### config.mk
export PLATFORM = asap7
export DESIGN_NAME = fifo_wr_arbiter
export DESIGN_NICKNAME = d
export VERILOG_FILES = /design/src/rtl/fifo_wr_arbiter.sv
export SDC_FILE = /design/constraint.sdc
export NUM_CORES = 1
export LEC_CHECK = 0
export BUFFER_PORTS_ARGS = -buffer_cell BUFx2_ASAP7_75t_R
export CAP_MARGIN = 40
export CELL_PAD_IN_SITES_DETAIL_PLACEMENT = 1
export CELL_PAD_IN_SITES_GLOBAL_PLACEMENT = 1
export CORE_ASPECT_RATIO = 0.9
export CORE_MARGIN = 1
export CORE_UTILIZATION = 38
export CORNER = BC
export CTS_BUF_LIST = BUFx4_ASAP7_75t_R BUFx8_ASAP7_75t_R
export DETAILED_ROUTE_END_ITERATION = 10
export PLACE_DENSITY_LB_ADDON = 0.05
export SETUP_SLACK_MARGIN = 50.0
export SLEW_MARGIN = 20
export SYNTH_ARGS = -nofsm -noshare
export SYNTH_HDL_FRONTEND = slang
export SYNTH_SLANG_ARGS = --single-unit
### constraint.sdc
# times in ps, capacitances in fF
create_clock -name clk_wr -period 390 [get_ports clk_wr]
set_clock_uncertainty 10 [all_clocks]
set_input_delay 39 -clock clk_wr [delete_from_list [all_inputs] [get_ports clk_wr]]
set_output_delay 39 -clock clk_wr [all_outputs]
set_load 5 [all_outputs]
### src/rtl/fifo_wr_arbiter.sv
// Round-robin write-port arbiter: shares one async FIFO write port among NUM_REQ
// producers, granting bounded bursts and stalling (not releasing) on full.
module fifo_wr_arbiter #(
  parameter int NUM_REQ    = 4,
  parameter int DATA_WIDTH = 8,
  parameter int MAX_BURST  = 4
) (
  input  logic                          clk_wr,
  input  logic                          rst_n,
  input  logic [NUM_REQ-1:0]            req,
  input  logic [NUM_REQ*DATA_WIDTH-1:0] req_data,
  output logic [NUM_REQ-1:0]            ack,
  input  logic                          full,
  output logic                          wr_en,
  output logic [DATA_WIDTH-1:0]         data_in,
  output logic [$clog2(NUM_REQ)-1:0]    owner,
  output logic                          busy
);

  localparam int PTR_W = $clog2(NUM_REQ);
  localparam int SUM_W = PTR_W + 1;
  localparam int CNT_W = $clog2(MAX_BURST) + 1;

  typedef enum logic {IDLE, BURST} state_t;

  state_t           state, state_nxt;
  logic [PTR_W-1:0] owner_nxt, rr_ptr, rr_ptr_nxt, owner_inc, pick;
  logic             pick_valid;
  logic [CNT_W-1:0] burst_cnt, burst_cnt_nxt;
  logic             req_owner;
  logic             last_write;

  assign req_owner  = req[owner];
  assign busy       = (state == BURST);
  assign wr_en      = busy & req_owner & ~full;
  assign data_in    = wr_en ? req_data[owner*DATA_WIDTH +: DATA_WIDTH] : '0;
  assign owner_inc  = (owner == PTR_W'(NUM_REQ - 1)) ? '0 : owner + 1'b1;
  assign last_write = wr_en && ((burst_cnt + CNT_W'(1)) == CNT_W'(MAX_BURST));

  always_comb begin
    ack = '0;
    if (wr_en) ack[owner] = 1'b1;
  end

  // Rotating priority search: first requester at or after rr_ptr, wrapping to 0.
  always_comb begin
    logic [SUM_W-1:0] sum;
    pick       = '0;
    pick_valid = 1'b0;
    sum        = '0;
    for (int i = 0; i < NUM_REQ; i++) begin
      sum = {1'b0, rr_ptr} + SUM_W'(i);
      if (sum >= SUM_W'(NUM_REQ)) sum = sum - SUM_W'(NUM_REQ);
      if (!pick_valid && req[sum[PTR_W-1:0]]) begin
        pick_valid = 1'b1;
        pick       = sum[PTR_W-1:0];
      end
    end
  end

  always_comb begin
    state_nxt     = state;
    owner_nxt     = owner;
    rr_ptr_nxt    = rr_ptr;
    burst_cnt_nxt = burst_cnt;
    case (state)
      IDLE: begin
        if (pick_valid) begin
          owner_nxt     = pick;
          burst_cnt_nxt = '0;
          state_nxt     = BURST;
        end
      end
      BURST: begin
        // A dropped request releases even under full; full alone only stalls.
        if (!req_owner) begin
          state_nxt  = IDLE;
          rr_ptr_nxt = owner_inc;
        end else if (wr_en) begin
          burst_cnt_nxt = burst_cnt + CNT_W'(1);
          if (last_write) begin
            state_nxt  = IDLE;
            rr_ptr_nxt = owner_inc;
          end
        end
      end
      default: state_nxt = IDLE;
    endcase
  end

  always_ff @(posedge clk_wr or negedge rst_n) begin
    if (!rst_n) begin
      state     <= IDLE;
      owner     <= '0;
      rr_ptr    <= '0;
      burst_cnt <= '0;
    end else begin
      state     <= state_nxt;
      owner     <= owner_nxt;
      rr_ptr    <= rr_ptr_nxt;
      burst_cnt <= burst_cnt_nxt;
    end
  end

endmodule

==> flow_summary.toml, run 1 <==
[clocking]
clock_latency_ps = 34
cts_buffers = 3
cts.sinks = 8
root_buffer = "BUFx4"
cts_buffer_depth = 2
cts_hold_buf = 1
cts_setup_buffers = 0
cts.clk_slew.worst_paths_ps = 10
htreeDepth = 1
postCtsResizedCells = 0
cts_tree = "done"

[global_route]
top_usage_layer = "M2"
grt_overflow = 0
m4_usage_pct = 3.16
grt_pass1_vias = 1464
use_m2_pct = 15.5
grt_pass1_wl_um = 652
grt_max_degree = 20
grt_use_total_pct = 7.86
use_m3_pct = 15.4

[setup_path]
worst_path_dominant_cell_family = "compound AO/OA/AOI/OAI gates"
worstReg2RegStart = "owner[1]"
critPathMaxFanout = 17
critPathLaunch = "owner[1]"
path_depth = 5
cp.arrival_ps = 271
r2r_end = "burst_cnt[2]"
cp_num_buf_inv = 2
critical_path_class = "flip-flop to primary output"
crit_required_ps = 341
endpoint = "data_in[1]"
timing.critical_path.from_type = "flip-flop"
crit_top_cell = "OA211x2"
r2r_cells = 5
cp-end-kind = "primary output"
slowest_stage = "DFFASRHQNx1"
rrSetupSlack_ps = 138
slowest_delay_ps = 71
worstPathCellList = "INVx1 > OA211x2 > NOR3x2 > OA211x2 > BUFx2"

[final_layout]
fin_nets = 229
fin_area_um2 = 19.4
drive_gt1_share_pct = 55.9
area_delta_synth_final_pct = 34.7
diodes = 0
fillCellCount = 313

[yosys]
syn_area_um2 = 14.4
ys_warn_count = 1
ys_ff_latch = 8
async_reset_ff_share_pct = 100
synth_ff_type = "DFFASRHQNx1"
synth.distinct_cells = 27
avgSynthCellArea_um2 = 0.111
seq_area_frac_synth_pct = 21.0
synthCells = 130

[place]
dp.final_hpwl_um = 334
placed_area_um2 = 19.1
port_buffers = 54
routabilityCongestion = 0.496

[sta]
worst_pin_slew_ps = 110
clock.fmax_mhz = 3120
hold_viol = 0
finalCritPeriodShare_pct = 82.1
rsz0062_at_grt = "no"
fin_tns_setup_ps = 0
setup_viol = 0
min_period_ps = 320
relSlewSlack_pct = 65.7
finalMaxSlewViolations = 0

[route]
drt-total-wl_um = 386
drtAntennaViolNets = 0
wire_per_inst_um = 1.68
vias_per_cell = 6.00
drtIter0Drc = 14
drt_pass1_iterations = 2
vias = 1381
drc = 0

[die]
die_w_um = 8.50
die_area_um2 = 66.7
die_h_um = 7.85
io_pins = 55
core_area_um2 = 36.4
rows = 21
initial_core_util_pct = 39.6

[min_path]
min_path_type = "input pin to asynchronous set/reset pin"

[pwr]
max-vdd-ir-drop_v = 0.00480
powerDensity_mw_per_mm2 = 19800
power.static_leakage_nw = 11.4

[flow_run]
cap_violations = 0

[outcome]
status = "finished, final reports clean"
kinds of logic (layout without fill, tap and decap cells):
| family | count (synthesis) | count (layout) | synth area share [%] |
|---|---|---|---|
| other | 1 | 8 | 0.303 |
| buffers and inverters | 22 | 73 | 10.7 |
| DFF | 8 | 8 | 21.0 |
| and+or+nand+nor | 53 | 53 | 33.8 |
| xor gates and xnor gates | 1 | 1 | 1.11 |
| AOI/OAI and AO/OA | 45 | 45 | 33.0 |
metrics by stage:
step	utilization, %	hold WS (ps)	worst slack (ps)	instances	total power [mW]
after CTS	53.4	3.20	71.3	230	0.389
after detailed placement	52.3	34.1	108	226	0.360
after floorplan	-	12.1	176	137	0.326
after global routing	53.4	5.10	60.3	230	0.402
final	53.4	3.60	69.7	230	0.386
after global placement	52.3	34.2	113	226	0.355
how the worst min path moves through the flow:
| stage | end | slack (ps) | startpoint |
|---|---|---|---|
| final | owner[0] | 4 | rst_n |
| after global routing | owner[0] | 5 | rst_n |
| after CTS | owner[0] | 3 | rst_n |
| after detailed placement | owner[0] | 34 | rst_n |
| after floorplan | burst_cnt[0] | 12 | rst_n |
| after global placement | busy | 34 | rst_n |
report_power, final:
part,leakage [nW],internal [mW],switching [mW]
clock,0.228,0.0183,0.0105
combinational,10.2,0.139,0.134
sequential,0.917,0.0503,0.0338
registers in the layout, summed over array words and instances (netlist names):
register / cells
burst_cnt: 3
busy: 1
owner: 2
rr_ptr: 2
cells in the final DEF, fill, tap and decap left out, drive strengths merged, types with 3 or more instances in the layout:
| master | n |
|---|---|
| AO21 | 23 |
| TIEHI | 8 |
| AND3 | 6 |
| OR3 | 3 |
| INV | 14 |
| NOR2 | 7 |
| BUF | 59 |
| OR2 | 10 |
| NAND2 | 5 |
| DFFASRHQN | 8 |
| AND2 | 18 |
| OA211 | 12 |
final cells by class:
| type | count | area, um2 | area share, % |
|---|---|---|---|
| Tie cell | 8 | 0.350 | 1.80 |
| Multi-Input combinational cell | 99 | 9.81 | 50.4 |
| Timing Repair Buffer | 56 | 4.10 | 21.1 |
| Clock buffer | 3 | 0.306 | 1.57 |
| Inverter | 14 | 0.627 | 3.22 |
| Sequential cell | 8 | 3.03 | 15.6 |
| Tap cell | 42 | 1.22 | 6.30 |
routing by layer:
layer / wire, um / part of all wire [%] / vias to the layer above
M1: - / - / 558
M2: 135 / 35 / 716
M3: 187 / 48 / 72
M4: 27 / 7.0 / 35
M5: 36 / 9.3 / 0
M6: 0 / 0 / 0
M7: 0 / 0 / -
cell usage after synthesis (all sizes together), types with 2 or more instances:
cell / instances / share of area [%]
AND2: 18 / 11
AND3: 6 / 3.6
AND4: 2 / 1.4
AO21: 23 / 14
AO221: 2 / 2.0
AO32: 2 / 1.6
AOI22: 2 / 2.0
BUF: 8 / 6.4
DFFASRHQN: 8 / 21
INV: 14 / 4.3
NAND2: 5 / 3.0
NOR2: 7 / 4.2
OA21: 2 / 1.4
OA211: 12 / 9.7
OR2: 10 / 6.1
OR3: 3 / 1.8
No activity file was read; power rests on OpenSTA's default activity.
==> run 2: changes to the inputs <==
--- a/config.mk
+++ b/config.mk
@@ -5,13 +5,14 @@
 export SDC_FILE = /design/constraint.sdc
 export NUM_CORES = 1
 export LEC_CHECK = 0
+export ABC_AREA = 1
 export BUFFER_PORTS_ARGS = -buffer_cell BUFx2_ASAP7_75t_R
 export CAP_MARGIN = 40
 export CELL_PAD_IN_SITES_DETAIL_PLACEMENT = 1
 export CELL_PAD_IN_SITES_GLOBAL_PLACEMENT = 1
 export CORE_ASPECT_RATIO = 0.9
 export CORE_MARGIN = 1
-export CORE_UTILIZATION = 38
+export CORE_UTILIZATION = 34
 export CORNER = BC
 export CTS_BUF_LIST = BUFx4_ASAP7_75t_R BUFx8_ASAP7_75t_R
 export DETAILED_ROUTE_END_ITERATION = 10
==> constraint.sdc (replaced) <==
# times in ps, capacitances in fF
create_clock -name clk_wr -period 280 [get_ports clk_wr]
set_clock_uncertainty 10 [all_clocks]
set_input_delay 28 -clock clk_wr [delete_from_list [all_inputs] [get_ports clk_wr]]
set_output_delay 28 -clock clk_wr [all_outputs]
set_load 5 [all_outputs]
==> run 2 against run 1 <==
Effect of this change:
- register-to-register slack lost 73 ps
- final cell count grew 11%
- wire length grew 21%
- critical path depth grew 2
==> flow_summary.toml, run 2 <==
[setup_path]
critPathLaunch = "owner[0]"
crit_required_ps = 242
cp.arrival_ps = 190
worstReg2RegStart = "rr_ptr[0]"
r2r_end = "burst_cnt[1]"
critical_path_class = "flip-flop to primary output"
critPathMaxFanout = 7
timing.critical_path.from_type = "flip-flop"
cp-end-kind = "primary output"
rrSetupSlack_ps = 65
r2r_cells = 7
endpoint = "data_in[7]"

[min_path]
min_path_type = "input pin to asynchronous set/reset pin"

[sta]
setup_viol = 0
fin_ws_ps = 51.5
finalCritPeriodShare_pct = 81.6
worst_pin_slew_ps = 57.0
relSlewSlack_pct = 82.2
clock.fmax_mhz = 4380
hold_viol = 0
finalMaxSlewViolations = 0
rsz0062_at_grt = "yes"
min_period_ps = 228
fin_tns_setup_ps = 0

[final_layout]
seqCellArea_um2 = 3.03
reg_top3 = "burst_cnt (3), owner (2), rr_ptr (2)"
drive_gt1_share_pct = 55.7
final_common_cell = "BUFx2"
fillCellCount = 344
largest_reg_flops = 3
area_delta_synth_final_pct = 51.7
multi_input_area_um2 = 12.2
layout_common_cells = "BUFx2 (44), NOR2x1 (19), AO22x1 (16)"
top_register = "burst_cnt"
diodes = 0
fin_area_um2 = 24.5
final_cells = 256
fin_nets = 251

[route]
vias_per_cell = 5.91
drt_pass1_iterations = 2
drtAntennaViolNets = 0
wire_per_inst_um = 1.82
drt-m2-wl_um = 199
route.m3.wl_um = 210
drtIter0Drc = 5
drt-total-wl_um = 466
drc = 0
vias = 1513
dr_wl_m4_um = 25

[clocking]
cts.clk_slew.worst_paths_ps = 9
root_buffer = "BUFx4"
cts_buffers = 3
clock_latency_ps = 34
cts_buffer_depth = 2
cts.sinks = 8
cts_tree = "done"
htreeDepth = 1

[die]
rows = 23
die_h_um = 8.54
die_area_um2 = 79.1
core_area_um2 = 44.9
io_pins = 55
die_w_um = 9.27
initial_core_util_pct = 36.0

[yosys]
async_reset_ff_share_pct = 100
synthCells = 131
synth.distinct_cells = 26
synth_commonest_cells = "NOR2x1 (21), AO22x1 (16), OAI21x1 (14)"
ys_warn_count = 1
seq_area_frac_synth_pct = 18.8
yosys.area.top_type_share_pct = 18.8
syn_area_um2 = 16.2
yosysTopAreaCell = "DFFASRHQNx1"
synthTopCellsByArea = "DFFASRHQNx1 (19%), AO22x1 (13%), NOR2x1 (11%)"
avgSynthCellArea_um2 = 0.123
synth_ff_type = "DFFASRHQNx1"
ys_ff_latch = 8
yosys.cell_count.top_type = "NOR2x1"

[flow_run]
cap_violations = 0

[global_route]
grt_pass1_wl_um = 747
grt_max_degree = 11
grt_pass1_vias = 1544
grt_use_total_pct = 7.63
grt_overflow = 0

[outcome]
status = "finished, final reports clean"

[place]
port_buffers = 54
routabilityCongestion = 0.528
placed_area_um2 = 21.6
dp.final_hpwl_um = 392
dp_slack_ps = 42.9
place_inst = 238

[pwr]
powerDensity_mw_per_mm2 = 31300
max-vdd-ir-drop_v = 0.00847
power.static_leakage_nw = 15.0
-- run 2: logic make-up after synthesis --
logic type             count (synthesis)  share of synthesized area, %
flip-flops                             8                          18.8
XOR/XNOR                               3                          2.98
AO/OA/AOI/OAI                         47                          34.7
other                                  1                         0.271
AND/OR/NAND/NOR                       54                          35.4
buffers and inverters                 18                          7.85
-- run 2: worst max-delay path, cell delays in order (launching register included) --
cell,delay (ps)
DFFASRHQNx1,42
BUFx3,21
AND2x4,16
AOI22x1,12
AOI21x1,14
BUFx3,20
OA21x2,15
BUFx6f,14
-- run 2: metrics by stage --
step | power [mW] | hold slack [ps] | utilization, %
final | 0.767 | 4.25 | 54.5
after floorplan | 0.562 | 1.10 | -
after CTS | 0.748 | 4.04 | 52.7
after detailed placement | 0.640 | 23.1 | 48.1
after global routing | 0.797 | 4.60 | 54.5
after global placement | 0.632 | 23.2 | 48.1
-- run 2: layer usage --
layer	vias to the layer above	global-route usage (%)	part of all wire, %
M1	594	-	-
M2	801	17.4	43
M3	80	14.7	45
M4	38	1.28	5.4
M5	0	3.93	6.7
M6	0	0	0
M7	-	0	0
-- run 2: timing repair --
item	4_1_cts	5_1_grt
cloned	1	0
pin swaps	5	4
endpoints found under the setup margin	14	12
gates resized for setup	19	25
endpoints found under the hold margin	8	0
hold buffers	2	0
setup buffers	11	1
-- run 2: area by class of cell --
class | count | share of cell area [%]
multi-input combinational | 104 | 49.6
timing repair buffer | 73 | 26.5
sequential | 8 | 12.4
tap | 46 | 5.47
inverter | 14 | 3.33
tie | 8 | 1.43
clock buffer | 3 | 1.25
-- run 2: worst min-delay path by stage --
stage | from | endpoint | slack (ps) | cells after the start
finish | rst_n | owner[0] | 4 | 3
global route | rst_n | owner[0] | 5 | 3
CTS | rst_n | owner[0] | 4 | 3
detailed placement | rst_n | owner[1] | 23 | 1
global placement | rst_n | rr_ptr[1] | 23 | 1
floorplan | rst_n | burst_cnt[0] | 1 | 0
-- run 2: power breakdown --
part	switching [mW]	leakage [nW]	internal, mW
clock network	0.0144	0.228	0.0255
registers	0.0250	0.909	0.0706
logic	0.361	13.9	0.270
total	0.400	15.0	0.366
==> run 3: changes to the inputs <==
--- a/config.mk
+++ b/config.mk
@@ -5,14 +5,14 @@
 export SDC_FILE = /design/constraint.sdc
 export NUM_CORES = 1
 export LEC_CHECK = 0
-export ABC_AREA = 1
+export ABC_AREA = 0
 export BUFFER_PORTS_ARGS = -buffer_cell BUFx2_ASAP7_75t_R
 export CAP_MARGIN = 40
 export CELL_PAD_IN_SITES_DETAIL_PLACEMENT = 1
 export CELL_PAD_IN_SITES_GLOBAL_PLACEMENT = 1
 export CORE_ASPECT_RATIO = 0.9
 export CORE_MARGIN = 1
-export CORE_UTILIZATION = 34
+export CORE_UTILIZATION = 35
 export CORNER = BC
 export CTS_BUF_LIST = BUFx4_ASAP7_75t_R BUFx8_ASAP7_75t_R
 export DETAILED_ROUTE_END_ITERATION = 10
==> constraint.sdc (replaced) <==
# times in ps, capacitances in fF
create_clock -name clk_wr -period 235 [get_ports clk_wr]
set_clock_uncertainty 10 [all_clocks]
set_input_delay 23.5 -clock clk_wr [delete_from_list [all_inputs] [get_ports clk_wr]]
set_output_delay 23.5 -clock clk_wr [all_outputs]
set_load 5 [all_outputs]
==> run 3 against run 2 <==
Effect of this change:
- the run now ends with negative setup slack unresolved
- flip-flop and latch count unchanged
- first-iteration DRC count increased by 120%
- utilization increased by 3.2 points
- total power increased by 4.1%
- non-clock buffer count increased by 3
- sequential share of layout area increased by 0.84 points
==> flow_summary.toml, run 3 (synthesis results as in run 1) <==
[place]
port_buffers = 54
place_inst = 235
dp.final_hpwl_um = 333
routabilityCongestion = 0.528

[route]
dr_wl_m4_um = 27
drt_pass1_iterations = 3
drc = 0
vias = 1470
wire_per_inst_um = 1.68
route.m3.wl_um = 200
drtIter0Drc = 11
drt-m2-wl_um = 157
drtAntennaViolNets = 0
drt-total-wl_um = 424
vias_per_cell = 5.81

[die]
core_area_um2 = 39.8
die_area_um2 = 71.0
initial_core_util_pct = 36.3
die_h_um = 8.09
die_w_um = 8.77
rows = 22
io_pins = 55

[setup_path]
worstReg2RegStart = "owner[0]"
worst_path_dominant_cell_family = "buffers and inverters"
timing.critical_path.from_type = "flip-flop"
cp.arrival_ps = 204
critPathLaunch = "owner[0]"
slowest_stage = "DFFASRHQNx1"
slowest_delay_ps = 42
crit_top_cell = "BUFx6f"
r2r_end = "burst_cnt[2]"
r2r_cells = 10
rrSetupSlack_ps = 6
cp_num_buf_inv = 3
cp-end-kind = "primary output"
worstPathCellList = "BUFx3 > NAND2x1 > OA211x2 > BUFx6f > NOR3x2 > AND3x2 > BUFx6f"
crit_required_ps = 202
critPathMaxFanout = 6
critical_path_class = "flip-flop to primary output"

[sta]
clock.fmax_mhz = 4200
setup_viol = 5
fin_ws_ps = -2.84
rsz0062_at_grt = "yes"
min_period_ps = 238
finalCritPeriodShare_pct = 101
relSlewSlack_pct = 86.9
hold_viol = 0
whs_ps = 12.1
worst_pin_slew_ps = 41.9
finalMaxSlewViolations = 0

[min_path]
min_path_type = "input pin to asynchronous set/reset pin"

[flow_run]
cap_violations = 0

[final_layout]
final_cells = 253
fin_nets = 250
diodes = 0
area_delta_synth_final_pct = 59.0
drive_gt1_share_pct = 62.7
top_register = "burst_cnt"
layout_common_cells = "BUFx2 (44), AO21x1 (23), BUFx6f (18)"
final_common_cell = "BUFx2"
largest_reg_flops = 3
reg_top3 = "burst_cnt (3), owner (2), rr_ptr (2)"

[outcome]
violations = "negative setup slack"
status = "finished, violations left"

[pwr]
power.static_leakage_nw = 15.1
powerDensity_mw_per_mm2 = 34800
max-vdd-ir-drop_v = 0.00785

[clocking]
cts_tree = "done"
clock_latency_ps = 35
root_buffer = "BUFx4"
cts.clk_slew.worst_paths_ps = 10
cts.sinks = 8
htreeDepth = 1
cts_buffers = 3
cts_buffer_depth = 2

[global_route]
grt_pass1_wl_um = 685
grt_use_total_pct = 7.44
grt_max_degree = 20
grt_pass1_vias = 1591
grt_overflow = 0
[run 3: tightest hold or removal path: stages]
cell and delay, ps:
BUFx2 10, BUFx2 12, BUFx2 11, BUFx2 21
[run 3: timing repair]
| item | CTS | global route |
|---|---|---|
| setup buffers | 7 | 4 |
| gates resized for setup | 48 | 1 |
| hold buffers | 3 | 0 |
| gates cloned | 1 | 0 |
| endpoints found under the setup margin | 18 | 18 |
| pin swaps | 9 | 4 |
| hold endpoints to repair | 8 | 0 |
[run 3: worst max path at each step]
stage / end / slack [ps] / cells past startpoint
floorplan: data_in[3] / 40 / 6
global placement: data_in[7] / 14 / 5
detailed placement: data_in[1] / 9 / 5
CTS: data_in[7] / -0.6 / 6
global route: ack[0] / -8 / 7
finish: ack[0] / -3 / 7
[run 3: layout make-up]
class,instances,area [um2]
Timing Repair Buffer,76,7.06
Multi-Input combinational cell,100,10.3
Inverter,14,0.642
Fill cell,332,16.8
Sequential cell,8,3.03
Tie cell,8,0.350
Tap cell,44,1.28
Clock buffer,3,0.306
[run 3: metal layers]
metal / vias to the layer above / track usage (%) / part of all wire, %
M3: 73 / 14.5 / 47
M1: 601 / - / -
M7: - / 0 / 0
M2: 759 / 15.0 / 37
M6: 0 / 0 / 0
M5: 0 / 4.47 / 9.0
M4: 37 / 2.55 / 6.4
[run 3: per-stage QoR]
stage	worst slack [ps]	TNS, ps	power [mW]	cell area, um2	util [%]
5_1_grt	-8.33	-76.3	0.825	22.9	57.7
4_1_cts	-0.647	-1.79	0.773	22.5	56.5
2_1_floorplan	40.5	0	0.550	14.9	-
3_5_place_dp	8.72	0	0.629	19.8	49.8
3_3_place_gp	14.4	0	0.623	19.8	49.8
6_report	-2.84	-11.2	0.798	22.9	57.7
[run 3: where the power goes]
| part | internal (mW) | switching (mW) |
|---|---|---|
| logic | 0.344 | 0.297 |
| clock network | 0.0304 | 0.0183 |
| registers | 0.0834 | 0.0256 |
| total | 0.457 | 0.341 |
